`src/rtl/alu_pkg.sv`:
```
// alu_pkg: shared types for the pipelined ALU.
//   alu_op_t    - 3-bit opcode (ADD, SUB, SHL, SHR, AND, OR, XOR, EQ)
//   alu_flags_t - zero/carry/overflow flags that travel with each result
// Optional feature macro used by the design: ALU_PIPE_SAT_EN (saturating ADD/SUB).
package alu_pkg;

    typedef enum logic [2:0] {
        OP_ADD = 3'd0,
        OP_SUB = 3'd1,
        OP_SHL = 3'd2,
        OP_SHR = 3'd3,
        OP_AND = 3'd4,
        OP_OR  = 3'd5,
        OP_XOR = 3'd6,
        OP_EQ  = 3'd7
    } alu_op_t;

    typedef struct packed {
        logic zero;
        logic carry;
        logic ovf;
    } alu_flags_t;

endpackage

```
`src/rtl/alu_core.sv`:
```
// alu_core: purely combinational ALU datapath.
// Parameters: WIDTH (operand width, 4..64), SHAMT (fixed shift distance, 1..WIDTH-1).
// Ports:
//   a, b   in  WIDTH  operands
//   op     in  3      alu_op_t opcode
//   result out WIDTH  result, truncated to WIDTH
//   flags  out 3      zero (result==0), carry (ADD carry / SUB borrow), ovf (signed overflow)
// Macro ALU_PIPE_SAT_EN: when defined, ADD/SUB results that overflow are clamped
// to the most positive / most negative signed value; flags are unaffected except
// zero, which always reflects the final result.
module alu_core
    import alu_pkg::*;
#(
    parameter int WIDTH = 8,
    parameter int SHAMT = 2
) (
    input  logic [WIDTH-1:0] a,
    input  logic [WIDTH-1:0] b,
    input  alu_op_t          op,
    output logic [WIDTH-1:0] result,
    output alu_flags_t       flags
);

    localparam int MSB = WIDTH - 1;

    logic [WIDTH:0]   sum;
    logic [WIDTH:0]   diff;
    logic [WIDTH-1:0] raw;
    logic             carry;
    logic             ovf;

    // One extra bit on top holds the unsigned carry out (ADD) or borrow (SUB).
    assign sum  = {1'b0, a} + {1'b0, b};
    assign diff = {1'b0, a} - {1'b0, b};

    always_comb begin
        raw   = '0;
        carry = 1'b0;
        ovf   = 1'b0;
        case (op)
            OP_ADD: begin
                raw   = sum[WIDTH-1:0];
                carry = sum[WIDTH];
                // Same-sign operands producing an opposite-sign result.
                ovf   = (a[MSB] == b[MSB]) && (raw[MSB] != a[MSB]);
            end
            OP_SUB: begin
                raw   = diff[WIDTH-1:0];
                carry = diff[WIDTH];
                // Different-sign operands where the result sign differs from a.
                ovf   = (a[MSB] != b[MSB]) && (raw[MSB] != a[MSB]);
            end
            OP_SHL:  raw = b << SHAMT;
            OP_SHR:  raw = b >> SHAMT;
            OP_AND:  raw = a & b;
            OP_OR:   raw = a | b;
            OP_XOR:  raw = a ^ b;
            OP_EQ:   raw = {{(WIDTH-1){1'b0}}, (a == b)};
            default: raw = '0;
        endcase
    end

`ifdef ALU_PIPE_SAT_EN
    localparam logic [WIDTH-1:0] MAX_POS = {1'b0, {(WIDTH-1){1'b1}}};
    localparam logic [WIDTH-1:0] MIN_NEG = {1'b1, {(WIDTH-1){1'b0}}};

    // ovf is only ever set for ADD/SUB. In both cases the direction of the
    // overflow follows the sign of a: a non-negative a can only overflow upward.
    assign result = ovf ? (a[MSB] ? MIN_NEG : MAX_POS) : raw;
`else
    assign result = raw;
`endif

    assign flags.zero  = (result == '0);
    assign flags.carry = carry;
    assign flags.ovf   = ovf;

endmodule

```
`src/rtl/alu_pipe.sv`:
```
// alu_pipe: two-stage pipelined ALU with valid/ready handshakes on both sides.
// Parameters: WIDTH (4..64), SHAMT (1..WIDTH-1).
// Ports:
//   clk          in   1      clock, rising edge
//   reset_n      in   1      asynchronous active-low reset
//   in_valid_i   in   1      operand beat offered
//   in_ready_o   out  1      operand beat accepted this cycle
//   a_i, b_i     in   WIDTH  operands
//   op_i         in   3      alu_op_t opcode
//   out_valid_o  out  1      result beat presented
//   out_ready_i  in   1      consumer accepts result
//   alu_o        out  WIDTH  result
//   zero_o, carry_o, ovf_o out 1  flags belonging to the presented result
// Macro ALU_PIPE_SAT_EN (consumed by alu_core): saturating ADD/SUB. Port list is
// identical with or without it.
//
// Handshake: a beat moves across an interface only on a rising edge where valid
// and ready are both high; data/opcode are don't-care otherwise. A producer keeps
// valid and its data steady until that edge. in_ready_o depends on out_ready_i
// and stage occupancy only, never on in_valid_i.
module alu_pipe
    import alu_pkg::*;
#(
    parameter int WIDTH = 8,
    parameter int SHAMT = 2
) (
    input  logic             clk,
    input  logic             reset_n,
    input  logic             in_valid_i,
    output logic             in_ready_o,
    input  logic [WIDTH-1:0] a_i,
    input  logic [WIDTH-1:0] b_i,
    input  alu_op_t          op_i,
    output logic             out_valid_o,
    input  logic             out_ready_i,
    output logic [WIDTH-1:0] alu_o,
    output logic             zero_o,
    output logic             carry_o,
    output logic             ovf_o
);

    // Stage 1: registered operands.
    logic             s1_valid;
    logic [WIDTH-1:0] s1_a;
    logic [WIDTH-1:0] s1_b;
    alu_op_t          s1_op;

    // Stage 2: registered result and its flags.
    logic             s2_valid;
    logic [WIDTH-1:0] s2_res;
    alu_flags_t       s2_flags;

    logic             s1_adv;
    logic             s2_adv;
    logic [WIDTH-1:0] core_res;
    alu_flags_t       core_flags;

    // S2 may load when empty or when its beat is leaving this cycle; S1 may
    // load when empty or when its beat moves into S2. This chaining lets a full
    // pipe accept and drain in the same cycle without a bubble.
    assign s2_adv     = !s2_valid || out_ready_i;
    assign s1_adv     = !s1_valid || s2_adv;
    assign in_ready_o = s1_adv;

    alu_core #(
        .WIDTH (WIDTH),
        .SHAMT (SHAMT)
    ) u_core (
        .a      (s1_a),
        .b      (s1_b),
        .op     (s1_op),
        .result (core_res),
        .flags  (core_flags)
    );

    always_ff @(posedge clk or negedge reset_n) begin
        if (!reset_n) begin
            s1_valid <= 1'b0;
            s1_a     <= '0;
            s1_b     <= '0;
            s1_op    <= OP_ADD;
        end else if (s1_adv) begin
            s1_valid <= in_valid_i;
            if (in_valid_i) begin
                s1_a  <= a_i;
                s1_b  <= b_i;
                s1_op <= op_i;
            end
        end
    end

    always_ff @(posedge clk or negedge reset_n) begin
        if (!reset_n) begin
            s2_valid <= 1'b0;
            s2_res   <= '0;
            s2_flags <= '0;
        end else if (s2_adv) begin
            s2_valid <= s1_valid;
            // Result and flags are captured together so they always describe
            // the same beat.
            if (s1_valid) begin
                s2_res   <= core_res;
                s2_flags <= core_flags;
            end
        end
    end

    assign out_valid_o = s2_valid;
    assign alu_o       = s2_res;
    assign zero_o      = s2_flags.zero;
    assign carry_o     = s2_flags.carry;
    assign ovf_o       = s2_flags.ovf;

endmodule

```
`config.mk`:
```
export PLATFORM = asap7
export DESIGN_NAME = alu_pipe
export DESIGN_NICKNAME = d
export VERILOG_FILES = /design/src/rtl/alu_pkg.sv /design/src/rtl/alu_core.sv /design/src/rtl/alu_pipe.sv
export SDC_FILE = /design/constraint.sdc
export NUM_CORES = 1
export LEC_CHECK = 0
export ABC_AREA = 1
export BUFFER_PORTS_ARGS = -buffer_cell BUFx2_ASAP7_75t_R
export CAP_MARGIN = 0
export CORE_ASPECT_RATIO = 0.6
export CORE_MARGIN = 1.5
export CORE_UTILIZATION = 41
export CORNER = WC
export CTS_CLUSTER_DIAMETER = 30
export DETAILED_ROUTE_END_ITERATION = 10
export GPL_TIMING_DRIVEN = 0
export PLACE_DENSITY_LB_ADDON = 0.08
export SLEW_MARGIN = 10
export SYNTH_ARGS = -nofsm -noshare
export SYNTH_HDL_FRONTEND = slang
export SYNTH_HIERARCHICAL = 1
export SYNTH_MINIMUM_KEEP_SIZE = 0
export SYNTH_SLANG_ARGS = --single-unit
export TNS_END_PERCENT = 100
```
`constraint.sdc`:
```
# times in ps, capacitances in fF
create_clock -name clk -period 1010 [get_ports clk]
set_input_delay 0 -clock clk [delete_from_list [all_inputs] [get_ports clk]]
set_output_delay 0 -clock clk [all_outputs]
set_load 3 [all_outputs]
```
Word-level counts from Yosys, hierarchy flattened:

Cells that the tools add are included.

* input bits: 23
* output and inout port bits: 13
* flip-flop bits (word level): 32
* word-level logic and storage cells: 39

* mux-type cells: 3
* equality and inequality tests: 12
* reductions and logical operators: 10
* bitwise operators: 3
* $add $sub $neg: 2

Operators with widths (number)
* case mux 8 bit (8 select lines): 1
* == test 3 bit, second input constant: 4
* adder 8 x 8 -> 9 bit: 1
* subtractor 8 x 8 -> 9 bit: 1
* bitwise AND 8 bit: 1
* == test 8 bit: 1
* zero test 8 bit: 1
* bitwise OR 8 bit: 1
* bitwise XOR 8 bit: 1
* == test 3 x 2 -> 1 bit, second input constant: 2
* case mux 1 bit (2 select lines): 2
* AND reduction 2 bit: 2
* == test 3 x 1 -> 1 bit, second input constant: 1
* zero test 3 bit: 1
* inequality test 1 bit: 3
* logical AND 1 bit: 2
* zero test 1 bit: 2
* logical OR 1 bit: 2
* == test 1 bit: 1

Logic depth before layout (Yosys ltp):

Gate-level depths: netlist of the first run.

* depth in word-level cells: 4
* depth in mapped cells: 15
* mapped depth without buffers: 14

Modules after synthesis:

Netlist of the first run, hierarchy kept.

By module, submodules not included
* alu_core: times used 1, seq. area each 0.000 sq um, area an instance 26.827 sq um, cells each 257
* alu_pipe: times used 1, seq. area each 12.131 sq um, area an instance 24.946 sq um, cells each 174

Worst setup path after synthesis of the first run:

No wires, ideal clock.

* path type: reg2reg
* start point: reg s1_b[0]
* end point: reg s2_flags (netlist bit zero_o)
* data required time: 973.5 ps
* path buffers: 1
* period minus slack after synthesis: 522.0 ps
* library setup time: 36.5 ps
* setup slack: 488.0 ps
* cell stages (with the launch flop): 16
* arrival: 485.5 ps
* cell sequence: DFFASRHQNx1 > INVx1 > BUFx3 > INVx1 > NOR2x1 > FAx1 > NAND2x1 > AOI21x1 > OR2x2 > AOI21x1 > NAND2x2 > NOR3x1 > NAND2x2 > NOR2x2 > INVx1 > OAI21x1

RTL lines
* start: declaration: line alu_pipe.sv:45 `logic [WIDTH-1:0] s1_b;`
* start signal: assignment: line alu_pipe.sv:86 `s1_b <= b_i;`
* end signal: assignment: line alu_pipe.sv:103 `s2_flags <= core_flags;`
* end: declaration: line alu_pipe.sv:51 `alu_flags_t s2_flags;`

==> out/metrics.yaml, run 1 <==
status: "completed"
critPathCaptureType: "flop"
finalClockSkew_ps: 4.43
die_area_sq_um: 205
p_sw_uw: 76.6
grt_max_degree: 33
sw_frac_of_total: 0.480
synth_top_area_frac: 0.234
p_comb_frac: 0.658
synth_area_per_cell_sq_um: 0.120
startpoint_type: "flop"
grt_usage: 0.0675
worstMarginPinSlew_ps: 236
finalSetupViolCount: 0
die_w_um: 17.5
seq_area_frac_synth: 0.234
hpwl_um: 905
hold_buffers: 54
cts_made_buffers: 5
synthToLayoutAreaGrowth_pct: 20.7
die_h_um: 11.7
wirelength_um: 1110
gp_congestion: 0.602
synthTopCellsByArea: "DFFASRHQNx1 (23%), OAI21x1 (14%), NAND2x1 (9.1%)"
cp.required_ps: 1061
diodes: 0
routedWlPerCell_um: 1.77
drive_above_1_share: 0.329
synth.cell_area_sq_um: 51.8
drtIter0Drc: 59
leakage_nw: 608
synth-async-reset-ratio: 1.00
hold_path_class: "in -> async"
synth.most_common_cell: "INVx1"
cap_violations: 0
layout_min_cycle_time_ps: 583
reg2reg_depth: 15
grt_pass1_wl_um: 1740
slew_headroom: 0.262
first_pass_iters: 4
synth_ff_type: "DFFASRHQNx1"
multi_input_area_sq_um: 32.6
seq_area_sq_um: 12.1
synth-seq-cells: 32
cts_root_buffer: "BUFx4"
power_frac_seq: 0.210
std_cell_rows: 31
post_cts.repair.setup_buffers: 0
synth_commonest_cells: "INVx1 (80), OAI21x1 (63), NAND2x1 (54)"
rsz0062_at_grt: "no"
nNetsFinal: 585
clock-sinks: 32
drc: 0
clock_power_share: 0.132
yosys_warnings: 33
cp.arrival_ps: 633
cts_max_level: 2
post-route-period-util: 0.577
io_pins: 36
dr_total_vias: 3822
cp_max_fo: 7
tritoncts: "done"
clk_latency_ps: 79
timing.fmax_ghz: 1.72
port_buffers: 35
fill_cells: 670
crit_type: "reg -> reg"
postRouteAntennaNets: 0
setup-tns-final_ps: 0
hold_viol_final: 0
path_clk_slew_ps: 31
power.density_nw_per_um2: 2550
initial_core_util: 0.427
via_per_inst: 6.13
synth_cell_types: 38
drv_slew: 0
vdd_drop_max_mv: 0.695
core_area_sq_um: 121
cts_buffer_depth: 2
intPower_uw: 82.3
syn_inst: 431
grt_pass1_vias: 3506
cts_resized: 0
post-route-util: 0.516
grt.overflow.total: 0
synth.largest_area_cell: "DFFASRHQNx1"
-- critical path, stage by stage, from the launching register on --
cell	delay [ps]
DFFASRHQNx1	91
INVx1	30
BUFx3	49
INVx1	21
NOR2x1	22
FAx1	58
NAND2x1	64
AOI21x1	29
OR2x2	41
AOI21x1	27
NAND2x2	22
NOR3x1	31
NAND2x2	20
NOR2x2	14
INVx1	14
OAI21x1	18
-- registers in the layout, summed over array words and instances (netlist names) --
signal	count
out_valid_o	1
s1_a	8
ovf_o	1
s1_valid	1
s1_b	8
zero_o	1
carry_o	1
alu_o	8
s1_op	3
-- power groups by stage --
stage / clock [mW] / combinational, mW / sequential (mW)
2_1_floorplan: 0 / 0.0866 / 0.0340
3_3_place_gp: 0 / 0.102 / 0.0342
3_5_place_dp: 0 / 0.102 / 0.0342
4_1_cts: 0.0214 / 0.105 / 0.0336
5_1_grt: 0.0228 / 0.111 / 0.0338
6_report: 0.0210 / 0.105 / 0.0335
-- through the flow --
| stage | hold slack [ps] | area (sq um) | power [mW] | std cells | setup slack (ps) |
|---|---|---|---|---|---|
| final | 1.95 | 62.5 | 0.159 | 624 | 427 |
| after CTS | 0.181 | 62.3 | 0.160 | 621 | 426 |
| after global placement | 34.6 | 57.5 | 0.136 | 559 | 435 |
| after global routing | 0.207 | 62.5 | 0.167 | 624 | 400 |
| after detailed placement | 35.3 | 57.5 | 0.136 | 559 | 429 |
| after floorplan | -28.2 | 53.1 | 0.121 | 462 | 488 |
-- placed cells by master (no fill, tap or decap), types with 7 or more instances in the layout --
cell / Yosys / final
NOR2x1: 48 / 48
NAND2x1: 54 / 54
XOR2x2: 8 / 8
INVx1: 80 / 80
XNOR2x2: 7 / 7
OAI21x1: 63 / 63
DFFASRHQNx1: 32 / 32
BUFx2: 5 / 99
BUFx6f: 11 / 11
AND2x2: 8 / 8
AOI21x1: 23 / 23
NOR3x1: 12 / 12
AOI22x1: 7 / 7
TIEHIx1: 1 / 32
NAND2x2: 20 / 20
AO21x1: 8 / 8
-- layout make-up --
cell class,instances,area share
multi-input combinational,287,0.521
timing repair buffer,92,0.107
clock buffer,8,0.0133
inverter,86,0.0623
sequential,32,0.194
tap,62,0.0289
tie,32,0.0224
buffer,25,0.0502
-- worst paths after layout --
kind                                      from                    to  slack [ps]
max                        s1_b[0]$_DFFE_PN0P_    zero_o$_DFFE_PN0P_         427
min                                    reset_n   s1_b[0]$_DFFE_PN0P_           2
max reg2reg                s1_b[0]$_DFFE_PN0P_    zero_o$_DFFE_PN0P_         427
min reg2reg                 zero_o$_DFFE_PN0P_    zero_o$_DFFE_PN0P_          93
max in group asynchronous              reset_n  alu_o[7]$_DFFE_PN0P_         947
min in group clk                        b_i[1]   s1_b[1]$_DFFE_PN0P_           3
-- metal layers --
layer | vias to the layer above | global-route usage | wire, um
M7 | - | 0 | 0
M2 | 2100 | 0.179 | 519
M4 | 23 | 0.0203 | 86
M3 | 147 | 0.117 | 476
M5 | 0 | 0.0128 | 22
M1 | 1552 | - | -
M6 | 0 | 0 | 0
-- cell families after synthesis --
group                      Yosys count  synth area share
other                                1          0.000845
AOI/OAI and AO/OA                  106             0.240
and+or+nand+nor                    164             0.336
DFF                                 32             0.234
xor gates and xnor gates            15            0.0465
buffers and inverters              111             0.136
adders and majority gates            2           0.00648
Note: power is estimated with default switching activity, not from simulation.
==> run 2: changes to the inputs <==
clock period = 590 ps   (was 1010 ps; I/O delays follow)
==> run 2 against run 1 <==
Core utilization rose by 0.13 points. Critical path type unchanged. Highest routed layer unchanged. Cell count rose by 0.32%. Clock-buffer cell count did not move.
==> out/metrics.yaml, run 2 (synthesis results as in run 1) <==
drv_slew: 0  # unchanged
clock-sinks: 32  # unchanged
die_area_sq_um: 205  # unchanged
hold_viol_final: 0  # unchanged
postRouteAntennaNets: 0  # unchanged
route.m4.wl_um: 78  # -9.3%
slowest_delay_ps: 91  # about the same
grt_busiest_layer: "M2"
routedWlPerCell_um: 1.77  # -0.14%
grtUsagem2: 0.179  # unchanged
reg2reg_to: "zero_o$_DFFE_PN0P_"
timing.fmax_ghz: 1.77  # +3.3%
leakage_nw: 610  # +0.38%
cp_max_fo: 7  # unchanged
critPathCaptureType: "flop"
pre_cts_slack_ps: 8.74  # -420 ps
sw_frac_of_total: 0.480  # about the same
path_clk_slew_ps: 31  # about the same
vdd_drop_max_mv: 1.19  # +71%
core_area_sq_um: 121  # unchanged
cp.required_ps: 640  # -420 ps
tritoncts: "done"
hold_path_class: "in -> async"
clock_power_share: 0.132  # about the same
critPathSlowestCell: "DFFASRHQNx1"
layout_min_cycle_time_ps: 564  # -18.8 ps
power.density_nw_per_um2: 4370  # +71%
cts_buffer_depth: 2  # unchanged
dr_total_vias: 3819  # -0.078%
worstMarginPinSlew_ps: 237  # +0.320 ps
first_pass_iters: 4  # unchanged
cap_violations: 0  # unchanged
finalClockSkew_ps: 4.67  # +0.240 ps
reg2reg_depth: 15  # unchanged
fill_cells: 674  # +0.60%
cts_root_buffer: "BUFx4"
std_cell_rows: 31  # unchanged
grt_pass1_vias: 3506  # unchanged
die_w_um: 17.5  # unchanged
intPower_uw: 141  # +72%
die_h_um: 11.7  # unchanged
via_per_inst: 6.10  # -0.40%
hold_ws_ps: 1.80  # -0.149 ps
port_buffers: 35  # unchanged
reg2reg_slack_ps: 26  # -401 ps
mostFrequentLayoutCells: "BUFx2 (100), INVx1 (80), OAI21x1 (63), NAND2x1 (54), NOR2x1 (48)"
r2r-start: "s1_b[0]$_DFFE_PN0P_"
grt_pass1_wl_um: 1740  # unchanged
drtIter0Drc: 42  # -29%
worstPathCellList: "INVx1 > BUFx3 > INVx1 > NOR2x1 > FAx1 > NAND2x1 > AOI21x1 > OR2x2 > AOI21x1 > NAND2x2 > NOR3x1 > NAND2x2 > NOR2x2 > INVx1 > OAI21x1"
drive_above_1_share: 0.332  # +0.00238
finalSetupViolCount: 0  # unchanged
grt_use_m4: 0.0203  # unchanged
m3_usage: 0.117  # unchanged
fin_ws_ps: 26.2  # -401 ps
m2_length_um: 531  # +2.3%
io_pins: 36  # unchanged
rsz0062_at_grt: "no"
cp_num_buf_inv: 4  # unchanged
crit_type: "reg -> reg"
power_frac_seq: 0.210  # about the same
grt_usage: 0.0675  # unchanged
initial_core_util: 0.427  # unchanged
synthToLayoutAreaGrowth_pct: 21.0
grt.overflow.total: 0  # unchanged
startpoint_type: "flop"
p_comb_frac: 0.659  # about the same
clk_latency_ps: 79  # about the same
path_common_cell: "INVx1"
cp.arrival_ps: 614  # -19 ps
post-route-period-util: 0.956  # +0.379
critPathCapture: "zero_o$_DFFE_PN0P_"
hpwl_um: 905  # unchanged
cp.depth: 15  # unchanged
grt_max_degree: 33  # unchanged
p_sw_uw: 131  # +72%
final_common_cell: "BUFx2"
diodes: 0  # unchanged
critPathLaunch: "s1_b[0]$_DFFE_PN0P_"
cts_made_buffers: 5  # unchanged
cts_resized: 0  # unchanged
gp_congestion: 0.602  # unchanged
setup-tns-final_ps: 0  # unchanged
wirelength_um: 1110  # +0.18%
post-route-util: 0.517  # +0.00132
nNetsFinal: 587  # +0.34%
critPathTopFamily: "simple AND/OR/NAND/NOR gates"
drc: 0  # unchanged
slew_headroom: 0.261  # -0.00100
m3_length_um: 475  # -0.21%
status: "completed"
cts_max_level: 2  # unchanged
-- run 2: timing repair --
action | CTS | global route
setup endpoints to repair | 0 | 1
endpoints found under the hold margin | 54 | 3
hold buffers | 54 | 3
setup buffers | 0 | 2
-- run 2: area by class of cell --
class | count | area, sq um | share of cell area
clock buffer | 8 | 0.831 | 0.0133
buffer | 25 | 3.13 | 0.0500
sequential | 32 | 12.1 | 0.194
multi-input combinational | 287 | 32.6 | 0.520
tie | 32 | 1.40 | 0.0223
timing repair buffer | 94 | 6.87 | 0.110
inverter | 86 | 3.89 | 0.0622
tap | 62 | 1.81 | 0.0289
-- run 2: worst min-delay path, stage by stage --
cell and delay (ps):
BUFx2 19, BUFx2 23, BUFx2 94
-- run 2: how the worst min path moves through the flow --
| stage | slack [ps] | start | cells after the start | end |
|---|---|---|---|---|
| 2_1_floorplan | -28 | reset_n | 0 | alu_o[0]$_DFFE_PN0P_ |
| 5_1_grt | 0.2 | b_i[2] | 5 | s1_b[2]$_DFFE_PN0P_ |
| 6_report | 2 | reset_n | 3 | s1_b[0]$_DFFE_PN0P_ |
| 3_5_place_dp | 35 | a_i[1] | 3 | s1_a[1]$_DFFE_PN0P_ |
| 4_1_cts | 0.2 | op_i[2] | 5 | s1_op[2]$_DFFE_PN0P_ |
| 3_3_place_gp | 35 | a_i[2] | 3 | s1_a[2]$_DFFE_PN0P_ |
-- run 2: per-layer routing --
metal / up-vias / part of all wire
M1: 1557 / -
M6: 0 / 0
M2: 2083 / 0.48
M4: 23 / 0.070
M5: 0 / 0.020
M7: - / 0
M3: 156 / 0.43
-- run 2: power groups by stage --
stage | clock (mW) | sequential, mW | combinational [mW]
4_1_cts | 0.0366 | 0.0574 | 0.180
3_5_place_dp | 0 | 0.0585 | 0.175
2_1_floorplan | 0 | 0.0582 | 0.148
5_1_grt | 0.0390 | 0.0578 | 0.190
6_report | 0.0360 | 0.0574 | 0.180
3_3_place_gp | 0 | 0.0585 | 0.174
-- run 2: per-stage QoR --
step | cells | power [mW] | area (sq um)
global placement | 559 | 0.232 | 57.5
CTS | 621 | 0.274 | 62.3
floorplan | 462 | 0.206 | 53.1
detailed placement | 559 | 0.233 | 57.5
global route | 626 | 0.286 | 62.6
finish | 626 | 0.273 | 62.6
==> run 3: changes to the inputs <==
--- a/config.mk
+++ b/config.mk
@@ -6,5 +6,4 @@
 export NUM_CORES = 1
 export LEC_CHECK = 0
-export ABC_AREA = 1
 export BUFFER_PORTS_ARGS = -buffer_cell BUFx2_ASAP7_75t_R
 export CAP_MARGIN = 0
@@ -20,6 +19,4 @@
 export SYNTH_ARGS = -nofsm -noshare
 export SYNTH_HDL_FRONTEND = slang
-export SYNTH_HIERARCHICAL = 1
-export SYNTH_MINIMUM_KEEP_SIZE = 0
 export SYNTH_SLANG_ARGS = --single-unit
 export TNS_END_PERCENT = 100
==> constraint.sdc (replaced) <==
# times in ps, capacitances in fF
create_clock -name clk -period 590 [get_ports clk]
set_input_delay 88.5 -clock clk [delete_from_list [all_inputs] [get_ports clk]]
set_output_delay 88.5 -clock clk [all_outputs]
set_load 3 [all_outputs]
==> run 3 against run 2 <==
Synthesized area is 25% lower. Combinational power down 26%. Die area fell by 20%. Wire length shrank 20%. Synthesized cell count down 30%. Clock skew about the same. Via count fell by 20%. Core utilization fell by 1.7 points. First-iteration DRC count increased to 2.7 times the previous value. Critical path type unchanged. Largest cell class unchanged.
==> out/metrics.yaml, run 3 <==
die_area_sq_um: 164  # -20%
seq_area_frac_synth: 0.311  # +0.0771
via_per_inst: 7.05  # +15%
synth.largest_area_cell: "DFFASRHQNx1"
die_w_um: 15.6  # -11%
diodes: 0  # unchanged
finalClockSkew_ps: 4.62  # -0.0495 ps
r2r-start: "s1_b[0]$_DFFE_PN0P_"
grt_pass1_vias: 2709  # -23%
post-route-period-util: 0.964  # +0.00865
drtIter0Drc: 114  # +170%
routedWlPerCell_um: 2.04  # +16%
postRouteAntennaNets: 0  # unchanged
drive_above_1_share: 0.422  # +0.0906
hpwl_um: 677  # -25%
io_pins: 36  # unchanged
cts_root_buffer: "BUFx4"
critPathCaptureType: "flop"
layout_min_cycle_time_ps: 569  # +5.10 ps
cts_buffer_depth: 2  # unchanged
grt.overflow.total: 0  # unchanged
synth-async-reset-ratio: 1.00  # unchanged
syn_inst: 301  # -30%
hold_path_class: "in -> reg"
cts_max_level: 2  # unchanged
drv_slew: 0  # unchanged
initial_core_util: 0.427  # -0.000854
final_common_cell: "BUFx2"
critPathLaunch: "s1_b[0]$_DFFE_PN0P_"
gp_congestion: 0.552  # -8.2%
status: "completed"
tritoncts: "done"
synthTopCellsByArea: "DFFASRHQNx1 (31%), AO21x1 (6.1%), NOR2x1 (5.4%)"
synth_top_area_frac: 0.311  # +0.0771
clock-sinks: 32  # unchanged
power_uw: 233  # -15%
grt_pass1_wl_um: 1390  # -20%
hold_viol_final: 0  # unchanged
leakage_nw: 416  # -32%
synth_area_per_cell_sq_um: 0.129  # +7.7%
yosys_warnings: 1  # -97%
grt_usage: 0.0666  # -0.000866
dr_total_vias: 3051  # -20%
power.density_nw_per_um2: 5110  # +17%
port_buffers: 35  # unchanged
nNetsFinal: 402  # -32%
setup-tns-final_ps: 0  # unchanged
drc: 0  # unchanged
cp_max_fo: 5  # -2
m2_length_um: 404  # -24%
grt_max_degree: 33  # unchanged
placed_cell_area_sq_um: 44.4  # -23%
synth_cell_types: 38  # unchanged
synth_commonest_cells: "DFFASRHQNx1 (32), INVx1 (31), AO21x1 (27)"
finalSetupViolCount: 0  # unchanged
core_area_sq_um: 91.3  # -25%
std_cell_rows: 27  # -13%
cp.required_ps: 642  # +2 ps
dr.max_layer_used: "M5"
vdd_drop_max_mv: 1.16  # -2.3%
synth_ff_type: "DFFASRHQNx1"
cp.arrival_ps: 621  # +7 ps
synth.most_common_cell: "DFFASRHQNx1"
cap_violations: 0  # unchanged
wirelength_um: 885  # -20%
synth.cell_area_sq_um: 39.0  # -25%
die_h_um: 10.6  # -9.9%
m3_length_um: 367  # -23%
hold_ws_ps: 24.0  # +22.2 ps
hold_buffers: 0  # -100%
clk_latency_ps: 80  # about the same
route.m4.wl_um: 85  # +9.0%
fin_area_sq_um: 45.6  # -27%
synthToLayoutAreaGrowth_pct: 17.1
worstHoldStart: "out_ready_i"
synth-seq-cells: 32  # unchanged
timing.fmax_ghz: 1.76  # -0.90%
slew_headroom: 0.301  # +0.0407
rsz0062_at_grt: "no"
path_clk_slew_ps: 30  # about the same
startpoint_type: "flop"
first_pass_iters: 4  # unchanged
worstMarginPinSlew_ps: 224  # -13.0 ps
mostFrequentLayoutCells: "BUFx2 (57), DFFASRHQNx1 (32), TIEHIx1 (32), INVx1 (31), AO21x1 (27)"
fill_cells: 522  # -23%
crit_type: "reg -> reg"
cts_made_buffers: 5  # unchanged
-- run 3: cell count changes in the layout (fill, tap and decap cells not counted), moves of 12 or more --
cell     change
INVx1       -49
NOR3x1      -12
BUFx2       -43
OR2x2       +13
AOI21x1     -16
NAND2x1     -37
OAI21x1     -58
NAND2x2     -20
AO21x1      +19
NOR2x1      -24
-- run 3: where the power goes --
group	internal [mW]	leakage, nW	switching [mW]
sequential	0.0558	77.1	0.00672
clock	0.0190	13.4	0.0174
combinational	0.0686	325	0.0653
total	0.143	416	0.0894
-- run 3: path summary, 6_finish.rpt --
path                                      endpoint  slack (ps)  cells after the start
setup / recovery                zero_o$_DFFE_PN0P_          21                     12
hold / removal             out_valid_o$_DFFE_PN0P_          24                      2
setup reg to reg                zero_o$_DFFE_PN0P_          21                     12
hold reg to reg               alu_o[0]$_DFFE_PN0P_          85                      1
max in group asynchronous      s1_b[3]$_DFFE_PN0P_         493                      1
min in group asynchronous  out_valid_o$_DFFE_PN0P_          51                      1
-- run 3: logic make-up after synthesis --
group | Yosys count | share of synthesized area
adders and majority gates | 13 | 0.0457
and+or+nand+nor | 92 | 0.208
DFF | 32 | 0.311
xor gates and xnor gates | 20 | 0.0838
other | 1 | 0.00112
buffers and inverters | 56 | 0.0876
AOI/OAI and AO/OA | 87 | 0.262
-- run 3: final cells by class --
class / count / area [sq um] / share of cell area
well taps: 54 / 1.57 / 0.0345
tie cells: 32 / 1.40 / 0.0307
inverters: 32 / 1.41 / 0.0310
clock buffers: 8 / 0.831 / 0.0182
plain buffers: 24 / 2.06 / 0.0450
repair buffers: 39 / 2.86 / 0.0626
flip-flops and latches: 32 / 12.1 / 0.266
multi-input cells: 212 / 23.4 / 0.512
-- run 3: timing repair --
action / CTS / global route
setup endpoints to repair: 0 / 1
hold endpoints to repair: 0 / 0
setup buffers: 0 / 4
gates resized for setup: 0 / 1
-- run 3: worst max-delay path, stage by stage (launching register included) --
cell and delay, ps:
DFFASRHQNx1 95, BUFx6f 36, INVx1 14, AND2x2 34, FAx1 35, BUFx3 41
XNOR2x2 43, OA222x2 47, OA211x2 44, AND3x1 39, AND4x1 48, AO32x1 39
BUFx3 26
-- run 3: per-stage QoR --
step,setup WS (ps),std cells,util
after global placement,6.14,421,0.487
final,21.1,433,0.500
after detailed placement,10.3,421,0.487
after floorplan,37.8,332,-
after CTS,6.81,429,0.496
after global routing,2.63,433,0.500
-- run 3: layer usage --
metal  vias up  track usage
M6           0            0
M1        1140            -
M2        1698        0.174
M7           -            0
M4          34       0.0213
M5           0       0.0187
M3         179        0.112
